===== config.mk =====
export PLATFORM = asap7
export DESIGN_NAME = threshold_engine
export DESIGN_NICKNAME = d
export VERILOG_FILES = /design/src/rtl/threshold_engine.sv
export SDC_FILE = /design/constraint.sdc
export NUM_CORES = 1
export LEC_CHECK = 0
export ABC_AREA = 1
export BUFFER_PORTS_ARGS = -buffer_cell BUFx2_ASAP7_75t_R
export CAP_MARGIN = 0
export CORE_MARGIN = 2.5
export CORE_UTILIZATION = 50
export CORNER = TC
export DETAILED_ROUTE_END_ITERATION = 10
export MAX_ROUTING_LAYER = M5
export PLACE_DENSITY = 0.74
export SLEW_MARGIN = 20
export SYNTH_ARGS = -nofsm -noshare
export SYNTH_HDL_FRONTEND = slang
export SYNTH_SLANG_ARGS = --single-unit
export TNS_END_PERCENT = 1

===== constraint.sdc =====
# times in ps, capacitances in fF
create_clock -name clk -period 800 [get_ports clk]
set_clock_uncertainty 5 [all_clocks]
set_input_delay 80 -clock clk [delete_from_list [all_inputs] [get_ports clk]]
set_output_delay 80 -clock clk [all_outputs]
set_load 2 [all_outputs]

===== src/rtl/threshold_engine.sv =====
// Threshold engine: an in-place read/compare/write pass over the pixel bytes of a BMP held in RAM.
// Optional feature macro THRESH_STATS_EN adds the above_cnt output (count of pixels with p > T).
module threshold_engine #(
  parameter int DATA_W      = 8,
  parameter int ADDR_W      = 20,
  parameter int BASE_ADDR   = 0,
  parameter int HEADER_SIZE = 54,
  parameter int TOTAL_SIZE  = 786486
) (
  input  logic              clk,
  input  logic              rst_n,
  input  logic              in_valid,
  input  logic              gray_done,
  input  logic              abort,
  input  logic [1:0]        mode,
  input  logic [DATA_W-1:0] threshold,
  input  logic [DATA_W-1:0] RAM_out,
  output logic              RAM_ren,
  output logic              RAM_wen,
  output logic [DATA_W-1:0] RAM_in,
  output logic [ADDR_W-1:0] RAM_addr,
  output logic              busy,
  output logic              done,
`ifdef THRESH_STATS_EN
  output logic [ADDR_W-1:0] above_cnt,
`endif
  output logic [2:0]        state_dbg
);

  typedef enum logic [2:0] {
    S_IDLE  = 3'd0,
    S_READ  = 3'd1,
    S_WAIT  = 3'd2,
    S_WRITE = 3'd3,
    S_FIN   = 3'd4
  } state_t;

  localparam logic [ADDR_W-1:0] RESET_ADDR = ADDR_W'(BASE_ADDR);
  localparam logic [ADDR_W-1:0] FIRST_ADDR = ADDR_W'(BASE_ADDR + HEADER_SIZE);
  localparam logic [ADDR_W-1:0] LAST_ADDR  = ADDR_W'(BASE_ADDR + TOTAL_SIZE - 1);
  localparam bit                NO_PIXELS  = (TOTAL_SIZE <= HEADER_SIZE);
  localparam logic [DATA_W-1:0] MAX_VAL    = '1;

  state_t              state_q, state_d;
  logic [ADDR_W-1:0]   addr_q, addr_d;
  logic [DATA_W-1:0]   p_q, p_d;
  logic [1:0]          mode_q, mode_d;
  logic [DATA_W-1:0]   thr_q, thr_d;
  logic                start_ok;
  logic                above;
  logic [DATA_W-1:0]   f_val;

  // Abort outranks a start presented in the same IDLE cycle.
  assign start_ok  = (state_q == S_IDLE) && in_valid && gray_done && !abort;
  assign above     = (p_q > thr_q);
  assign RAM_addr  = addr_q;
  assign state_dbg = state_q;

  always_comb begin
    f_val = '0;
    case (mode_q)
      2'd0:    f_val = above ? MAX_VAL : '0;
      2'd1:    f_val = above ? '0 : MAX_VAL;
      2'd2:    f_val = above ? thr_q : p_q;
      default: f_val = above ? p_q : '0;
    endcase
  end

  always_comb begin
    state_d = state_q;
    addr_d  = addr_q;
    p_d     = p_q;
    mode_d  = mode_q;
    thr_d   = thr_q;
    RAM_ren = 1'b0;
    RAM_wen = 1'b0;
    RAM_in  = '0;
    busy    = 1'b0;
    done    = 1'b0;
    case (state_q)
      S_IDLE: begin
        if (start_ok) begin
          mode_d  = mode;
          thr_d   = threshold;
          addr_d  = FIRST_ADDR;
          state_d = NO_PIXELS ? S_FIN : S_READ;
        end
      end
      S_READ: begin
        busy    = 1'b1;
        RAM_ren = 1'b1;
        state_d = S_WAIT;
      end
      S_WAIT: begin
        busy    = 1'b1;
        p_d     = RAM_out;
        state_d = S_WRITE;
      end
      S_WRITE: begin
        busy    = 1'b1;
        RAM_wen = 1'b1;
        RAM_in  = f_val;
        if (addr_q == LAST_ADDR) begin
          state_d = S_FIN;
        end else begin
          addr_d  = addr_q + ADDR_W'(1);
          state_d = S_READ;
        end
      end
      S_FIN: begin
        done    = 1'b1;
        state_d = S_IDLE;
      end
      default: state_d = S_IDLE;
    endcase

    // Cancel: no RAM strobe, no done, address and pixel left as they were.
    if (abort && (state_q != S_IDLE)) begin
      state_d = S_IDLE;
      addr_d  = addr_q;
      p_d     = p_q;
      RAM_ren = 1'b0;
      RAM_wen = 1'b0;
      RAM_in  = '0;
      done    = 1'b0;
    end
  end

  always_ff @(posedge clk or negedge rst_n) begin
    if (!rst_n) begin
      state_q <= S_IDLE;
      addr_q  <= RESET_ADDR;
      p_q     <= '0;
      mode_q  <= '0;
      thr_q   <= '0;
    end else begin
      state_q <= state_d;
      addr_q  <= addr_d;
      p_q     <= p_d;
      mode_q  <= mode_d;
      thr_q   <= thr_d;
    end
  end

`ifdef THRESH_STATS_EN
  logic [ADDR_W-1:0] cnt_q, cnt_d;

  // RAM_wen is already masked by abort, so a cancelled write is never counted.
  always_comb begin
    cnt_d = cnt_q;
    if (start_ok) begin
      cnt_d = '0;
    end else if (RAM_wen && above) begin
      cnt_d = cnt_q + ADDR_W'(1);
    end
  end

  always_ff @(posedge clk or negedge rst_n) begin
    if (!rst_n) begin
      cnt_q <= '0;
    end else begin
      cnt_q <= cnt_d;
    end
  end

  assign above_cnt = cnt_q;
`endif

endmodule


===== asap7_excerpts/config.mk =====
# Some lines of asap7/config.mk
# A value set with ?= is a default, which the design's own settings replace.
export DONT_USE_CELLS          = *x1p*_ASAP7* *xp*_ASAP7*
export DONT_USE_CELLS          += SDF* ICG*
export MIN_ROUTING_LAYER       ?= M2
export MIN_CLK_ROUTING_LAYER   ?= M4
export MAX_ROUTING_LAYER       ?= M7

===== asap7_excerpts/tech.lef =====
# Some lines of asap7/lef/asap7_tech_1x_201209.lef
LAYER M2
  TYPE ROUTING ;
  DIRECTION HORIZONTAL ;
  WIDTH 0.018 ;
  PITCH 0.045 0.036 ;
END M2
LAYER M3
  TYPE ROUTING ;
  DIRECTION VERTICAL ;
  PITCH 0.036 ;
  WIDTH 0.018 ;
END M3
LAYER M4
  TYPE ROUTING ;
  DIRECTION HORIZONTAL ;
  PITCH 0.048 ;
  WIDTH 0.024 ;
END M4
LAYER M5
  TYPE ROUTING ;
  DIRECTION VERTICAL ;
  PITCH 0.048 ;
  WIDTH 0.024 ;
END M5
LAYER M6
  TYPE ROUTING ;
  DIRECTION HORIZONTAL ;
  PITCH 0.064 ;
  WIDTH 0.032 ;
END M6
LAYER M7
  TYPE ROUTING ;
  DIRECTION VERTICAL ;
  PITCH 0.064 ;
  WIDTH 0.032 ;
  TYPE ROUTING ;
  DIRECTION VERTICAL ;
END M7
# Some lines of asap7/lef/asap7sc7p5t_28_R_1x_220121a.lef
SITE asap7sc7p5t
  CLASS CORE ;
  SIZE 0.054 BY 0.270 ;
END asap7sc7p5t

===== asap7_excerpts/setRC.tcl =====
# Some lines of asap7/setRC.tcl
# kohm/um and fF/um, for estimates until the routed wires are extracted.
set_layer_rc -layer M2 -resistance 4.62311E-02 -capacitance 1.84542E-01
set_layer_rc -layer M3 -resistance 3.63251E-02 -capacitance 1.53955E-01
set_layer_rc -layer M4 -resistance 2.03083E-02 -capacitance 1.89434E-01
set_layer_rc -layer M5 -resistance 1.93005E-02 -capacitance 1.71593E-01
set_layer_rc -layer M6 -resistance 1.18619E-02 -capacitance 1.76146E-01
set_layer_rc -layer M7 -resistance 1.25311E-02 -capacitance 1.47030E-01
set_wire_rc -signal -resistance 3.23151E-02 -capacitance 1.73323E-01
set_wire_rc -clock -resistance 5.13971E-02 -capacitance 1.44549E-01

===== asap7_excerpts/cells.lib =====
/* Excerpt of the cell library that the flow read, with its values unchanged. It holds, for a
   selection of cell families, the type with the most instances after synthesis (run 1). It also
   covers part of the worst setup path after layout (run 1). Some of that path's arcs have their
   delay table, with only the index points near the path's slews and loads. Where several tables fit
   an arc's edges, the slowest sets its delay; tables that set no delay on this path are left out.
   Units and nominal conditions, the same in each file, are given once. Other cells, attributes and
   tables are omitted. */
/* asap7/lib/NLDM/asap7sc7p5t_AO_RVT_TT_nldm_211120.lib.gz */
library (asap7sc7p5t_AO_RVT_TT_nldm_211120) {
  delay_model : table_lookup;
  capacitive_load_unit (1,ff);
  leakage_power_unit : "1pW";
  time_unit : "1ps";
  voltage_unit : "1V";
  input_threshold_pct_fall : 50;
  input_threshold_pct_rise : 50;
  nom_temperature : 25;
  nom_voltage : 0.7;
  output_threshold_pct_fall : 50;
  output_threshold_pct_rise : 50;
  slew_lower_threshold_pct_fall : 10;
  slew_lower_threshold_pct_rise : 10;
  slew_upper_threshold_pct_fall : 90;
  slew_upper_threshold_pct_rise : 90;
  operating_conditions (PVT_0P7V_25C) {
    process : 1;
    temperature : 25;
    voltage : 0.7;
  }
  lu_table_template (delay_template_7x7_x1) {
    variable_1 : input_net_transition;
    variable_2 : total_output_net_capacitance;
  }
  cell (AOI21x1_ASAP7_75t_R) {
    area : 0.11664;
    pin (Y) {
      direction : output;
      function : "(!A1 * !B) + (!A2 * !B)";
      max_capacitance : 23.04;
      timing () {
        related_pin : "A1";
        timing_sense : negative_unate;
        timing_type : combinational;
        cell_fall (delay_template_7x7_x1) {
          index_1 ("80, 160");
          index_2 ("0.72, 1.44, 2.88");
          values ( \
            "20.5863, 25.2465, 32.6864", \
            "26.6457, 32.806, 42.8356" \
          );
        }
      }
    }
    pin (A1) {
      direction : input;
      capacitance : 1.11252;
      rise_capacitance : 1.09883;
      fall_capacitance : 1.11252;
    }
    pin (A2) {
      direction : input;
      capacitance : 0.963289;
      rise_capacitance : 0.963289;
      fall_capacitance : 0.962465;
    }
    pin (B) {
      direction : input;
      capacitance : 1.13437;
      rise_capacitance : 1.13437;
      fall_capacitance : 1.1324;
    }
  }
}
/* asap7/lib/NLDM/asap7sc7p5t_INVBUF_RVT_TT_nldm_220122.lib.gz */
library (asap7sc7p5t_INVBUF_RVT_TT_nldm_211120) {
  lu_table_template (delay_template_7x7_x1) {
    variable_1 : input_net_transition;
    variable_2 : total_output_net_capacitance;
  }
  cell (BUFx2_ASAP7_75t_R) {
    area : 0.0729;
    pin (Y) {
      direction : output;
      function : "A";
      max_capacitance : 92.16;
      timing () {
        related_pin : "A";
        timing_sense : positive_unate;
        timing_type : combinational;
        cell_fall (delay_template_7x7_x1) {
          index_1 ("20, 40");
          index_2 ("1.44, 2.88");
          values ( \
            "23.8343, 26.8191", \
            "30.2713, 33.4216" \
          );
        }
      }
    }
    pin (A) {
      direction : input;
      capacitance : 0.534279;
      rise_capacitance : 0.534279;
      fall_capacitance : 0.53423;
    }
  }
  cell (INVx1_ASAP7_75t_R) {
    area : 0.04374;
    leakage_power () {
      value : 51.1588;
    }
    pin (Y) {
      direction : output;
      function : "!A";
      max_capacitance : 46.08;
    }
    pin (A) {
      direction : input;
      capacitance : 0.619928;
      rise_capacitance : 0.619928;
      fall_capacitance : 0.619647;
    }
  }
}
/* asap7/lib/NLDM/asap7sc7p5t_OA_RVT_TT_nldm_211120.lib.gz */
library (asap7sc7p5t_OA_RVT_TT_nldm_211120) {
  lu_table_template (delay_template_7x7_x1) {
    variable_1 : input_net_transition;
    variable_2 : total_output_net_capacitance;
  }
  cell (OAI21x1_ASAP7_75t_R) {
    area : 0.11664;
    leakage_power () {
      value : 140.085;
    }
    pin (Y) {
      direction : output;
      function : "(!A1 * !A2) + (!B)";
      max_capacitance : 46.08;
      timing () {
        related_pin : "B";
        timing_sense : negative_unate;
        timing_type : combinational;
        when : "(!A1 * A2)";
        cell_rise (delay_template_7x7_x1) {
          index_1 ("20, 40");
          index_2 ("0.72, 1.44, 2.88");
          values ( \
            "10.0604, 12.2765, 15.8883", \
            "13.3827, 16.5399, 21.5145" \
          );
        }
      }
    }
    pin (A1) {
      direction : input;
      capacitance : 1.1124;
      rise_capacitance : 1.1124;
      fall_capacitance : 1.09705;
    }
    pin (A2) {
      direction : input;
      capacitance : 0.952497;
      rise_capacitance : 0.952497;
      fall_capacitance : 0.952422;
    }
    pin (B) {
      direction : input;
      capacitance : 1.25069;
      rise_capacitance : 1.24855;
      fall_capacitance : 1.25069;
    }
  }
}
/* asap7/lib/NLDM/asap7sc7p5t_SEQ_RVT_TT_nldm_220123.lib */
library (asap7sc7p5t_SEQ_RVT_TT_nldm_220123) {
  cell (DFFASRHQNx1_ASAP7_75t_R) {
    area : 0.37908;
    leakage_power () {
      value : 288.555;
    }
    pin (QN) {
      direction : output;
      function : "IQN";
      max_capacitance : 46.08;
    }
    pin (CLK) {
      direction : input;
      capacitance : 0.462899;
      rise_capacitance : 0.462899;
      fall_capacitance : 0.461096;
    }
    pin (D) {
      direction : input;
      capacitance : 0.561679;
      rise_capacitance : 0.561679;
      fall_capacitance : 0.558755;
    }
    pin (RESETN) {
      direction : input;
      capacitance : 0.73979;
      rise_capacitance : 0.73979;
      fall_capacitance : 0.737324;
    }
    pin (SETN) {
      direction : input;
      capacitance : 1.07945;
      rise_capacitance : 1.07724;
      fall_capacitance : 1.07945;
    }
    ff (IQN,IQNN) {
      clear : "!SETN";
      clocked_on : "CLK";
      next_state : "!D";
      preset : "!RESETN";
    }
  }
}
/* asap7/lib/NLDM/asap7sc7p5t_SIMPLE_RVT_TT_nldm_211120.lib.gz */
library (asap7sc7p5t_SIMPLE_RVT_TT_nldm_211120) {
  lu_table_template (delay_template_7x7_x1) {
    variable_1 : input_net_transition;
    variable_2 : total_output_net_capacitance;
  }
  cell (NAND2x1_ASAP7_75t_R) {
    area : 0.08748;
    leakage_power () {
      value : 91.2355;
    }
    pin (Y) {
      direction : output;
      function : "(!A) + (!B)";
      max_capacitance : 46.08;
      timing () {
        related_pin : "A";
        timing_sense : negative_unate;
        timing_type : combinational;
        cell_rise (delay_template_7x7_x1) {
          index_1 ("10, 20, 40");
          index_2 ("0.72, 1.44, 2.88");
          values ( \
            "12.0925, 15.154, 20.9162", \
            "15.7507, 18.7545, 24.5881", \
            "21.3315, 25.3203, 32.1452" \
          );
        }
      }
    }
    pin (A) {
      direction : input;
      capacitance : 0.990183;
      rise_capacitance : 0.990183;
      fall_capacitance : 0.953971;
    }
    pin (B) {
      direction : input;
      capacitance : 0.990331;
      rise_capacitance : 0.988843;
      fall_capacitance : 0.990331;
    }
  }
  cell (NOR3x1_ASAP7_75t_R) {
    area : 0.16038;
    pin (Y) {
      direction : output;
      function : "(!A * !B * !C)";
      max_capacitance : 46.08;
      timing () {
        related_pin : "C";
        timing_sense : negative_unate;
        timing_type : combinational;
        cell_fall (delay_template_7x7_x1) {
          index_1 ("10, 20, 40");
          index_2 ("0.72, 1.44, 2.88");
          values ( \
            "13.4164, 16.0082, 21.0258", \
            "16.862, 19.4781, 24.4035", \
            "22.7289, 25.9402, 31.5475" \
          );
        }
      }
    }
    pin (A) {
      direction : input;
      capacitance : 1.31584;
      rise_capacitance : 1.31584;
      fall_capacitance : 1.31276;
    }
    pin (B) {
      direction : input;
      capacitance : 1.27821;
      rise_capacitance : 1.22697;
      fall_capacitance : 1.27821;
    }
    pin (C) {
      direction : input;
      capacitance : 1.2352;
      rise_capacitance : 1.17855;
      fall_capacitance : 1.2352;
    }
  }
}

### The excerpt's cells in the synthesized netlist (run 1)

Instances and area
* NAND2x1: number 61, area 5.336 µm²
* INVx1: number 45, area 1.968 µm²
* DFFASRHQNx1: number 41, area 15.542 µm²
* OAI21x1: number 40, area 4.666 µm²
* AOI21x1: number 21, area 2.449 µm²
* BUFx2: number 7, area 0.510 µm²
* NOR3x1: number 3, area 0.481 µm²
* types not in the excerpt (20): number 154, area 15.367 µm²
* all cells: number 372, area 46.321 µm²

### Slew, load and delay along the final worst setup path (run 1)

With extracted wires. A load is pins plus wire; the timer also models wire resistance, so a delay can differ from the table's value at that load.

* kind: register -> output
* launch clock arrival: 55.5 ps

Arc by arc
* DFFASRHQNx1: pins CLK -> QN, edges rise -> fall, input wire delay 0.0 ps, input slew 39.1 ps, fanout 3, load capacitance 3.49 fF, arc delay 80.5 ps, arrival at the output 136.0 ps
* INVx1: pins A -> Y, edges fall -> rise, input wire delay 0.2 ps, input slew 43.0 ps, fanout 4, load capacitance 3.90 fF, arc delay 33.2 ps, arrival at the output 169.3 ps
* NAND2x1: pins B -> Y, edges rise -> fall, input wire delay 0.2 ps, input slew 43.4 ps, fanout 3, load capacitance 2.94 fF, arc delay 23.9 ps, arrival at the output 193.4 ps
* OAI21x1: pins B -> Y, edges fall -> rise, input wire delay 0.2 ps, input slew 30.6 ps, fanout 1, load capacitance 1.25 fF, arc delay 13.8 ps, arrival at the output 207.4 ps
* NOR3x1: pins C -> Y, edges rise -> fall, input wire delay 0.1 ps, input slew 25.0 ps, fanout 1, load capacitance 1.34 fF, arc delay 20.7 ps, arrival at the output 228.2 ps
* NAND2x1: pins A -> Y, edges fall -> rise, input wire delay 0.1 ps, input slew 23.5 ps, fanout 2, load capacitance 2.56 fF, arc delay 24.5 ps, arrival at the output 252.8 ps
* OAI21x1: pins B -> Y, edges rise -> fall, input wire delay 0.2 ps, input slew 31.1 ps, fanout 16, load capacitance 17.57 fF, arc delay 62.6 ps, arrival at the output 315.5 ps
* OAI21x1: pins A1 -> Y, edges fall -> rise, input wire delay 4.5 ps, input slew 121.1 ps, fanout 8, load capacitance 9.87 fF, arc delay 82.2 ps, arrival at the output 402.2 ps
* AOI21x1: pins A1 -> Y, edges rise -> fall, input wire delay 0.6 ps, input slew 114.9 ps, fanout 1, load capacitance 0.78 fF, arc delay 23.7 ps, arrival at the output 426.6 ps
* BUFx2: pins A -> Y, edges fall -> fall, input wire delay 0.1 ps, input slew 27.7 ps, fanout 1, load capacitance 2.33 fF, arc delay 28.1 ps, arrival at the output 454.7 ps

* arrival time: 455.0 ps
* required time: 715.0 ps
* path slack: 260.0 ps

==> impl_metrics.tcl, run 1 <==
set metrics [dict create \
    run_status "finished, final reports clean" \
    post_drt_wl_per_cell_um 1.80 \
    grt_pass1_wl_mm 1.54 \
    synth_seq_area_share 0.336 \
    synth-seq-cells 41 \
    power.leakage_nw 38.8 \
    synth_simple_gate_area_frac 0.299 \
    die_w_um 14.6 \
    gp_congestion 0.573 \
    place_inst 522 \
    post-cts-setup-buffer-count 0 \
    clock_latency_ps 55 \
    power_switching_mw 0.138 \
    cts-buffers-inserted 5 \
    p_per_area_nw_per_um2 5130 \
    avgSynthCellArea_um2 0.125 \
    path_class "flip-flop to primary output" \
    drv_slew 0 \
    whs_ps 33.6 \
    stdcell_count 530 \
    core-area_um2 87.7 \
    clkTransAtPathRegs_ps 39 \
    cts_tree "done" \
    io_pins 58 \
    synth_xor_area_frac 0.0523 \
    grt_start_max_net_pins 42 \
    drc 0 \
    synth_comb_area_leader "simple AND/OR/NAND/NOR gates" \
    ant_nets 0 \
    setup.worst_path.end_class "primary output" \
    wirelength_um 952 \
    grt_pass1_vias 3178 \
    syn-instance-count 372 \
    insertedDiodeCount 0 \
    timing.critical_path.from_type "flip-flop" \
    ctsHoldBuffers 0 \
    synth_compound_area_frac 0.231 \
    fin_crit_sh 0.675 \
    yosys_warnings 1 \
    finalSetupTns_ps 0 \
    yosys.area_share.adder 0 \
    power_frac_clock 0.137 \
    rsz0062_at_grt "false" \
    viasPerCell 6.17 \
    drt_iter0_markers 59 \
    cts_buffer_depth 2 \
    timing.fmax_mhz 1850 \
    dr.pass1.iters 2 \
    swShare 0.500 \
    synthArstFlopShare 1.00 \
    hold_path_class "input pin to flip-flop" \
    power_frac_seq 0.324 \
    overflow 0 \
    hold_viol 0 \
    h-tree-depth 2 \
    grt.total_usage 0.0717 \
    cts-resized-gates 0 \
    clock_sinks 41 \
    die_h_um 14.6 \
    maxCapViolations 0 \
    crit_fanout 16 \
    min_period_ps 540 \
    start_util 0.528 \
    clockRootBuffer "BUFx2" \
    ir_drop_mv 1.67 \
    crit_required_ps 715 \
    combPwrFrac 0.538 \
    arrival_ps 455 \
    synth_cell_types 27 \
    relSlewSlack 0.415 \
    nFillCells 506 \
    dr_wl_m4_um 90 \
    place_hpwl_um 771 \
    vias 3271 \
    drive_gt1_frac 0.221 \
    yosys_most_used_dff "DFFASRHQNx1" \
    p_int_mw 0.138 \
    nets 484 \
    area_delta_synth_final_pct 15.9 \
    syn-cell-area_um2 46.3 \
    die-area_um2 214 \
    setup_viol 0 \
    m3_wirelength_um 473 \
    worstMarginPinSlew_ps 187 \
    port-buffer-count 57 \
    rows 34 \
    total_power_mw 0.276 \
    wl_m2_um 334 \
]
## placed cells by master, fill, tap and decap left out
master        n
AOI22x1       2
BUFx2        63
XNOR2x2       5
OA21x2        5
TIEHIx1      41
AND4x1        5
NOR2x1       35
NAND3x1       5
XOR2x2        9
AND3x4        1
OAI22x1       1
XNOR2x1       1
AOI21x1      21
AND3x1       24
NAND2x1      61
INVx1        45
BUFx3         1
BUFx10        2
OR3x1         5
OAI21x1      40
NOR3x1        3
AO21x1       30
INVx2         6
AND2x2        9
NOR2x2        1
DFFASRHQNx1  41
## sequential cells by signal, indices dropped and copies added (netlist names)
signal,flops
mode_q,2
state_dbg,3
RAM_addr,20
p_q,8
thr_q,8
## cell type report
type                    instances  area (um2)  area share
clock buffers                   8       0.846      0.0157
well taps                      68        1.98      0.0369
repair buffers                 58        4.24      0.0790
multi-input cells             263        27.0       0.502
inverters                      51        2.32      0.0432
flip-flops and latches         41        15.5       0.289
tie cells                      41        1.79      0.0334
## critical path, stage by stage, from the launching register on
cell	delay (ps)
DFFASRHQNx1	80
INVx1	33
NAND2x1	24
OAI21x1	14
NOR3x1	21
NAND2x1	25
OAI21x1	63
OAI21x1	82
AOI21x1	24
BUFx2	28
## cells in the mapped netlist, types with 6 or more instances
| master | number | share of area |
|---|---|---|
| INVx1 | 45 | 0.042 |
| AOI21x1 | 21 | 0.053 |
| AND3x1 | 24 | 0.045 |
| DFFASRHQNx1 | 41 | 0.34 |
| NOR2x1 | 35 | 0.066 |
| BUFx2 | 7 | 0.011 |
| BUFx3 | 6 | 0.011 |
| AND2x2 | 9 | 0.017 |
| OAI21x1 | 40 | 0.10 |
| XOR2x2 | 9 | 0.031 |
| AO21x1 | 30 | 0.057 |
| NAND2x1 | 61 | 0.12 |
| INVx2 | 6 | 0.0076 |
## power by group through the flow
stage               Combinational (mW)  Clock [mW]  Sequential [mW]
floorplan                        0.145           0           0.0813
global placement                 0.147           0           0.0914
detailed placement               0.148           0           0.0914
CTS                              0.149      0.0383           0.0897
global route                     0.157      0.0402           0.0912
finish                           0.148      0.0378           0.0894
## cell families (layout without fill, tap and decap cells)
family	after synthesis	in the layout
XOR/XNOR	15	15
other	1	41
buffers and inverters	67	117
AND/OR/NAND/NOR	149	149
AO/OA/AOI/OAI	99	99
flip-flops	41	41
## final timing paths
check                                    startpoint                       end  slack [ps]  cells after the start
hold / removal                         threshold[2]      thr_q[2]$_DFFE_PN0P_          34                      2
max in group asynchronous                     rst_n   RAM_addr[2]$_DFFE_PN0P_         699                      1
setup / recovery               thr_q[5]$_DFFE_PN0P_                 RAM_in[1]         260                      9
min in group asynchronous                     rst_n     mode_q[1]$_DFFE_PN0P_          47                      1
hold reg to reg             RAM_addr[4]$_DFFE_PN0P_   RAM_addr[4]$_DFFE_PN0P_          57                      1
setup reg to reg           state_dbg[0]$_DFFE_PN0P_  RAM_addr[18]$_DFFE_PN0P_         390                     10
## per-layer routing
layer  track usage  part of all wire  up-vias
M5          0.0207             0.058        0
M3           0.113              0.50      138
M6               -                 0        0
M1               -                 -     1333
M2           0.111              0.35     1756
M4          0.0229             0.095       44
M7               -                 0        -
## stage by stage
stage                     setup WS [ps]  utilization  cell area, um2
after global placement              335        0.602            52.9
after CTS                           265        0.612            53.7
after global routing                237        0.612            53.7
final                               260        0.612            53.7
after floorplan                     419            -            48.1
after detailed placement            333        0.602            52.9
(Power assumes the default switching activity.)
==> run 2, diff against run 1 <==
clock period = 525 ps   (was 800 ps; I/O delays follow)
==> run 2 against run 1 <==
Compared with the run above:
- power up 55%
- core utilization up 0.38 points
- highest routed layer unchanged
- clock power up 60%
- sequential power up 53%
- critical path depth up 1
- critical endpoint is now RAM_in[3]
- global-route usage up 0.10 points
- largest cell class unchanged
- critical path type unchanged
- combinational power up 55%
==> impl_metrics.tcl, run 2 (synthesis results as in run 1) <==
set metrics [dict create \
    hold_viol 0 \
    grt.busiest_layer "M2" \
    cts-buffers-inserted 5 \
    insertedDiodeCount 0 \
    post-cts-setup-buffer-count 0 \
    nFillCells 519 \
    clock_latency_ps 55 \
    critical-path-top-delay-family "flip-flops" \
    place_hpwl_um 785 \
    cp_slowest_stage_delay_ps 86 \
    nets 487 \
    ant_nets 0 \
    area_delta_synth_final_pct 16.7 \
    port-buffer-count 57 \
    worstMarginPinSlew_ps 186 \
    path_class "flip-flop to primary output" \
    timing.critical_path.from_type "flip-flop" \
    final_common_cell "BUFx2" \
    overflow 0 \
    clock_sinks 41 \
    drive_gt1_frac 0.226 \
    grt.total_usage 0.0727 \
    cts-resized-gates 0 \
    path_cells "XOR2x2 > NOR2x2 > NAND3x1 > NOR2x1 > OAI21x1 > BUFx3 > OAI21x1 > NAND2x1 > AOI21x1 > BUFx2" \
    stdcell_count 533 \
    die_h_um 14.6 \
    clockRootBuffer "BUFx2" \
    h-tree-depth 2 \
    largest_register_ff_count 20 \
    finalSetupTns_ps 0 \
    slowest_stage "DFFASRHQNx1" \
    run_status "finished, final reports clean" \
    rsz0062_at_grt "false" \
    fin_crit_sh 0.907 \
    setup_ws_ps 48.6 \
    grt_use_m2 0.115 \
    io_pins 58 \
    drc 0 \
    fin_area_um2 54.0 \
    die_w_um 14.6 \
    relSlewSlack 0.420 \
    setup.worst_path.end_class "primary output" \
    ctsHoldBuffers 0 \
    crit_required_ps 468 \
    grt_pass1_vias 3201 \
    m4_usage 0.0229 \
    drt_iter0_markers 52 \
    vias 3305 \
    arrival_ps 419 \
    ir_drop_mv 5.09 \
    die-area_um2 214 \
    start_util 0.528 \
    whs_ps 5.63 \
    maxCapViolations 0 \
    setup_viol 0 \
    cts_tree "done" \
    layout_common_cells "BUFx2 (62), NAND2x1 (61), INVx1 (45)" \
    clkTransAtPathRegs_ps 38 \
    crit_fanout 11 \
    drv_slew 0 \
    cts_buffer_depth 2 \
    place_inst 525 \
    wirelength_um 959 \
    p_per_area_nw_per_um2 7890 \
    use_m3 0.111 \
    post-place-ws_ps 113 \
    power.leakage_nw 39.3 \
    crit_top_cell "OAI21x1" \
    post_drt_wl_per_cell_um 1.80 \
    path_buf_inv 2 \
    gp_congestion 0.584 \
    dpl_cell_area_um2 53.1 \
    dr.pass1.iters 4 \
    grt_pass1_wl_mm 1.58 \
    timing.fmax_mhz 2100 \
    viasPerCell 6.20 \
    core-area_um2 87.7 \
    grt_start_max_net_pins 42 \
    rows 34 \
    hold_path_class "input pin to flip-flop" \
    min_period_ps 476 \
]
[run 2: cell count changes in the layout (fill, tap and decap cells not counted)]
cell    previous run  this run
BUFx2             63        62
BUFx8              0         2
BUFx3              1         4
BUFx10             2         1
[run 2: area by class of cell]
| type | count | area [um2] | area share |
|---|---|---|---|
| Clock buffer | 8 | 0.919 | 0.0170 |
| Inverter | 51 | 2.32 | 0.0429 |
| Multi-Input combinational cell | 263 | 27.0 | 0.499 |
| Sequential cell | 41 | 15.5 | 0.288 |
| Tap cell | 68 | 1.98 | 0.0367 |
| Tie cell | 41 | 1.79 | 0.0332 |
| Timing Repair Buffer | 61 | 4.51 | 0.0834 |
[run 2: worst register-to-register path, stage delays in order (launching register included)]
cell and delay, ps:
DFFASRHQNx1 84, INVx2 17, AND3x4 43, AND2x2 55, NOR2x1 19, INVx1 17
OAI21x1 15, BUFx3 38, INVx2 35, NAND2x1 20, OAI21x1 15
[run 2: final timing paths]
check / from / end / slack [ps] / depth (start not counted)
worst max-delay path: thr_q[7]$_DFFE_PN0P_ / RAM_in[3] / 49 / 10
worst min-delay path: threshold[2] / thr_q[2]$_DFFE_PN0P_ / 6 / 2
worst max register to register: state_dbg[0]$_DFFE_PN0P_ / RAM_addr[18]$_DFFE_PN0P_ / 145 / 10
worst min register to register: RAM_addr[4]$_DFFE_PN0P_ / RAM_addr[4]$_DFFE_PN0P_ / 55 / 1
max in group asynchronous: rst_n / mode_q[0]$_DFFE_PN0P_ / 454 / 1
min in group asynchronous: rst_n / thr_q[2]$_DFFE_PN0P_ / 18 / 1
[run 2: metrics by stage]
step,util,power [mW]
after floorplan,-,0.346
after global placement,0.605,0.367
after detailed placement,0.605,0.369
after CTS,0.616,0.429
after global routing,0.616,0.446
final,0.616,0.427
[run 2: per-layer routing]
| metal | wire length, um | vias up |
|---|---|---|
| M7 | 0 | - |
| M6 | 0 | 0 |
| M5 | 68 | 0 |
| M4 | 102 | 46 |
| M3 | 465 | 175 |
| M2 | 322 | 1746 |
| M1 | - | 1338 |
[run 2: power by group]
group          internal, mW  switching [mW]  total (mW)
clock                0.0304          0.0301      0.0605
sequential           0.0974          0.0395       0.137
combinational        0.0882           0.141       0.229
==> run 3, diff against run 2 <==
--- a/config.mk
+++ b/config.mk
@@ -16,2 +16,3 @@
 export PLACE_DENSITY = 0.74
+export RECOVER_POWER = 25
 export SLEW_MARGIN = 20
==> constraint.sdc (replaced) <==
# times in ps, capacitances in fF
create_clock -name clk -period 525 [get_ports clk]
set_clock_uncertainty 5 [all_clocks]
set_input_delay 26.25 -clock clk [delete_from_list [all_inputs] [get_ports clk]]
set_output_delay 26.25 -clock clk [all_outputs]
set_load 2 [all_outputs]
==> run 3 against run 2 <==
Compared with the run above:
- core utilization grew 2.0 points
- register-to-register slack worse by 8 ps
- setup slack improved by 18 ps
- power increased by 1.0%
- fmax increased by 3.9%
- largest cell class unchanged
- highest routed layer unchanged
==> impl_metrics.tcl, run 3 (synthesis results as in run 1) <==
set metrics [dict create \
    setup.worst_path.end_class "primary output" \
    finalSetupTns_ps 0 \
    clkTransAtPathRegs_ps 39 \
    path_buf_inv 2 \
    min_period_ps 458 \
    reg2reg_slack_ps 137 \
    gp_congestion 0.574 \
    critical-path-top-delay-family "flip-flops" \
    crit_top_cell "OAI21x1" \
    place_inst 524 \
    grt.total_usage 0.0731 \
    power.leakage_nw 40.9 \
    io_pins 58 \
    whs_endpoint "state_dbg[1]$_DFFE_PN0P_" \
    run_status "finished, final reports clean" \
    port-buffer-count 57 \
    start_util 0.528 \
    clock_sinks 41 \
    crit_required_ps 494 \
    hold_path_class "input pin to flip-flop" \
    nets 511 \
    p_per_area_nw_per_um2 7730 \
    overflow 0 \
    fin_area_um2 55.8 \
    dr.pass1.iters 3 \
    r2r_start "state_dbg[0]$_DFFE_PN0P_" \
    drive_gt1_frac 0.264 \
    relSlewSlack 0.417 \
    h-tree-depth 2 \
    insertedDiodeCount 0 \
    maxCapViolations 0 \
    cts-buffers-inserted 5 \
    hold_viol 0 \
    grt_pass1_wl_mm 1.59 \
    post_drt_wl_per_cell_um 1.78 \
    slowest_stage "DFFASRHQNx1" \
    drt_iter0_markers 58 \
    arrival_ps 427 \
    dpl_cell_area_um2 53.0 \
    stdcell_count 557 \
    path_cells "XOR2x2 > NOR2x2 > NAND3x1 > NOR2x1 > OAI21x1 > BUFx3 > OAI21x1 > NAND2x1 > AOI21x1 > BUFx2" \
    path_class "flip-flop to primary output" \
    cp_slowest_stage_delay_ps 90 \
    final_core_util 0.636 \
    r2r-end "RAM_addr[0]$_DFFE_PN0P_" \
    core-area_um2 87.7 \
    worstRegToRegCells 10 \
    grt_start_max_net_pins 42 \
    wirelength_um 994 \
    timing.critical_path.from_type "flip-flop" \
    post-place-ws_ps 123 \
    worstMarginPinSlew_ps 186 \
    die-area_um2 214 \
    crit_fanout 11 \
    largest_register_ff_count 20 \
    fin_crit_sh 0.873 \
    cts_buffer_depth 2 \
    cts_tree "done" \
    drv_slew 0 \
    ir_drop_mv 2.95 \
    nFillCells 528 \
    grt_pass1_vias 3268 \
    place_hpwl_um 798 \
    rsz0062_at_grt "false" \
    whs_ps 8.31 \
    timing.fmax_mhz 2180 \
    die_w_um 14.6 \
    viasPerCell 6.20 \
    final_common_cell "BUFx2" \
    hold_depth 4 \
    setup_ws_ps 66.6 \
    clockRootBuffer "BUFx2" \
    setup_viol 0 \
    area_delta_synth_final_pct 20.4 \
    rows 34 \
    total_power_mw 0.431 \
    layout_common_cells "BUFx2 (87), NAND2x1 (61), INVx1 (45)" \
    drc 0 \
    min_from "abort" \
    clock_latency_ps 54 \
    ant_nets 0 \
    cts-resized-gates 0 \
    vias 3451 \
    die_h_um 14.6 \
]
## run 3: repair_timing
| action | in CTS | in global routing |
|---|---|---|
| hold buffers | 25 | 0 |
| endpoints found under the hold margin | 29 | 0 |
| setup buffers | 0 | 0 |
## run 3: tightest hold or removal path, delay by kind of cell
family | cells | cell delay (ps)
buffers and inverters | 2 | 23
AO/OA/AOI/OAI | 2 | 38
## run 3: worst max-delay path by stage
stage | start | cells after the start | slack [ps] | to
final | thr_q[7]$_DFFE_PN0P_ | 10 | 67 | RAM_in[1]
after global routing | thr_q[7]$_DFFE_PN0P_ | 10 | 50 | RAM_in[0]
after CTS | thr_q[7]$_DFFE_PN0P_ | 10 | 68 | RAM_in[1]
after detailed placement | abort | 11 | 123 | RAM_addr[0]$_DFFE_PN0P_
after global placement | abort | 11 | 133 | RAM_addr[0]$_DFFE_PN0P_
after floorplan | thr_q[7]$_DFFE_PN0P_ | 9 | 198 | RAM_in[2]
## run 3: power breakdown
| part | total (mW) | switching, mW | internal, mW |
|---|---|---|---|
| Combinational | 0.232 | 0.142 | 0.0905 |
| Sequential | 0.138 | 0.0405 | 0.0974 |
| Clock | 0.0606 | 0.0302 | 0.0304 |
| Total | 0.431 | 0.213 | 0.218 |
## run 3: cell type report
cell class | count | area (um2) | area share
well taps | 68 | 1.98 | 0.0356
inverters | 51 | 2.32 | 0.0416
tie cells | 41 | 1.79 | 0.0322
multi-input cells | 263 | 27.0 | 0.484
flip-flops and latches | 41 | 15.5 | 0.279
repair buffers | 85 | 6.24 | 0.112
clock buffers | 8 | 0.919 | 0.0165
## run 3: metal layers
metal | global-route usage | vias up | routed length, um
M7 | - | - | 0
M6 | - | 0 | 0
M5 | 0.0184 | 0 | 51
M4 | 0.0251 | 39 | 90
M3 | 0.121 | 137 | 508
M2 | 0.108 | 1888 | 343
M1 | - | 1387 | -
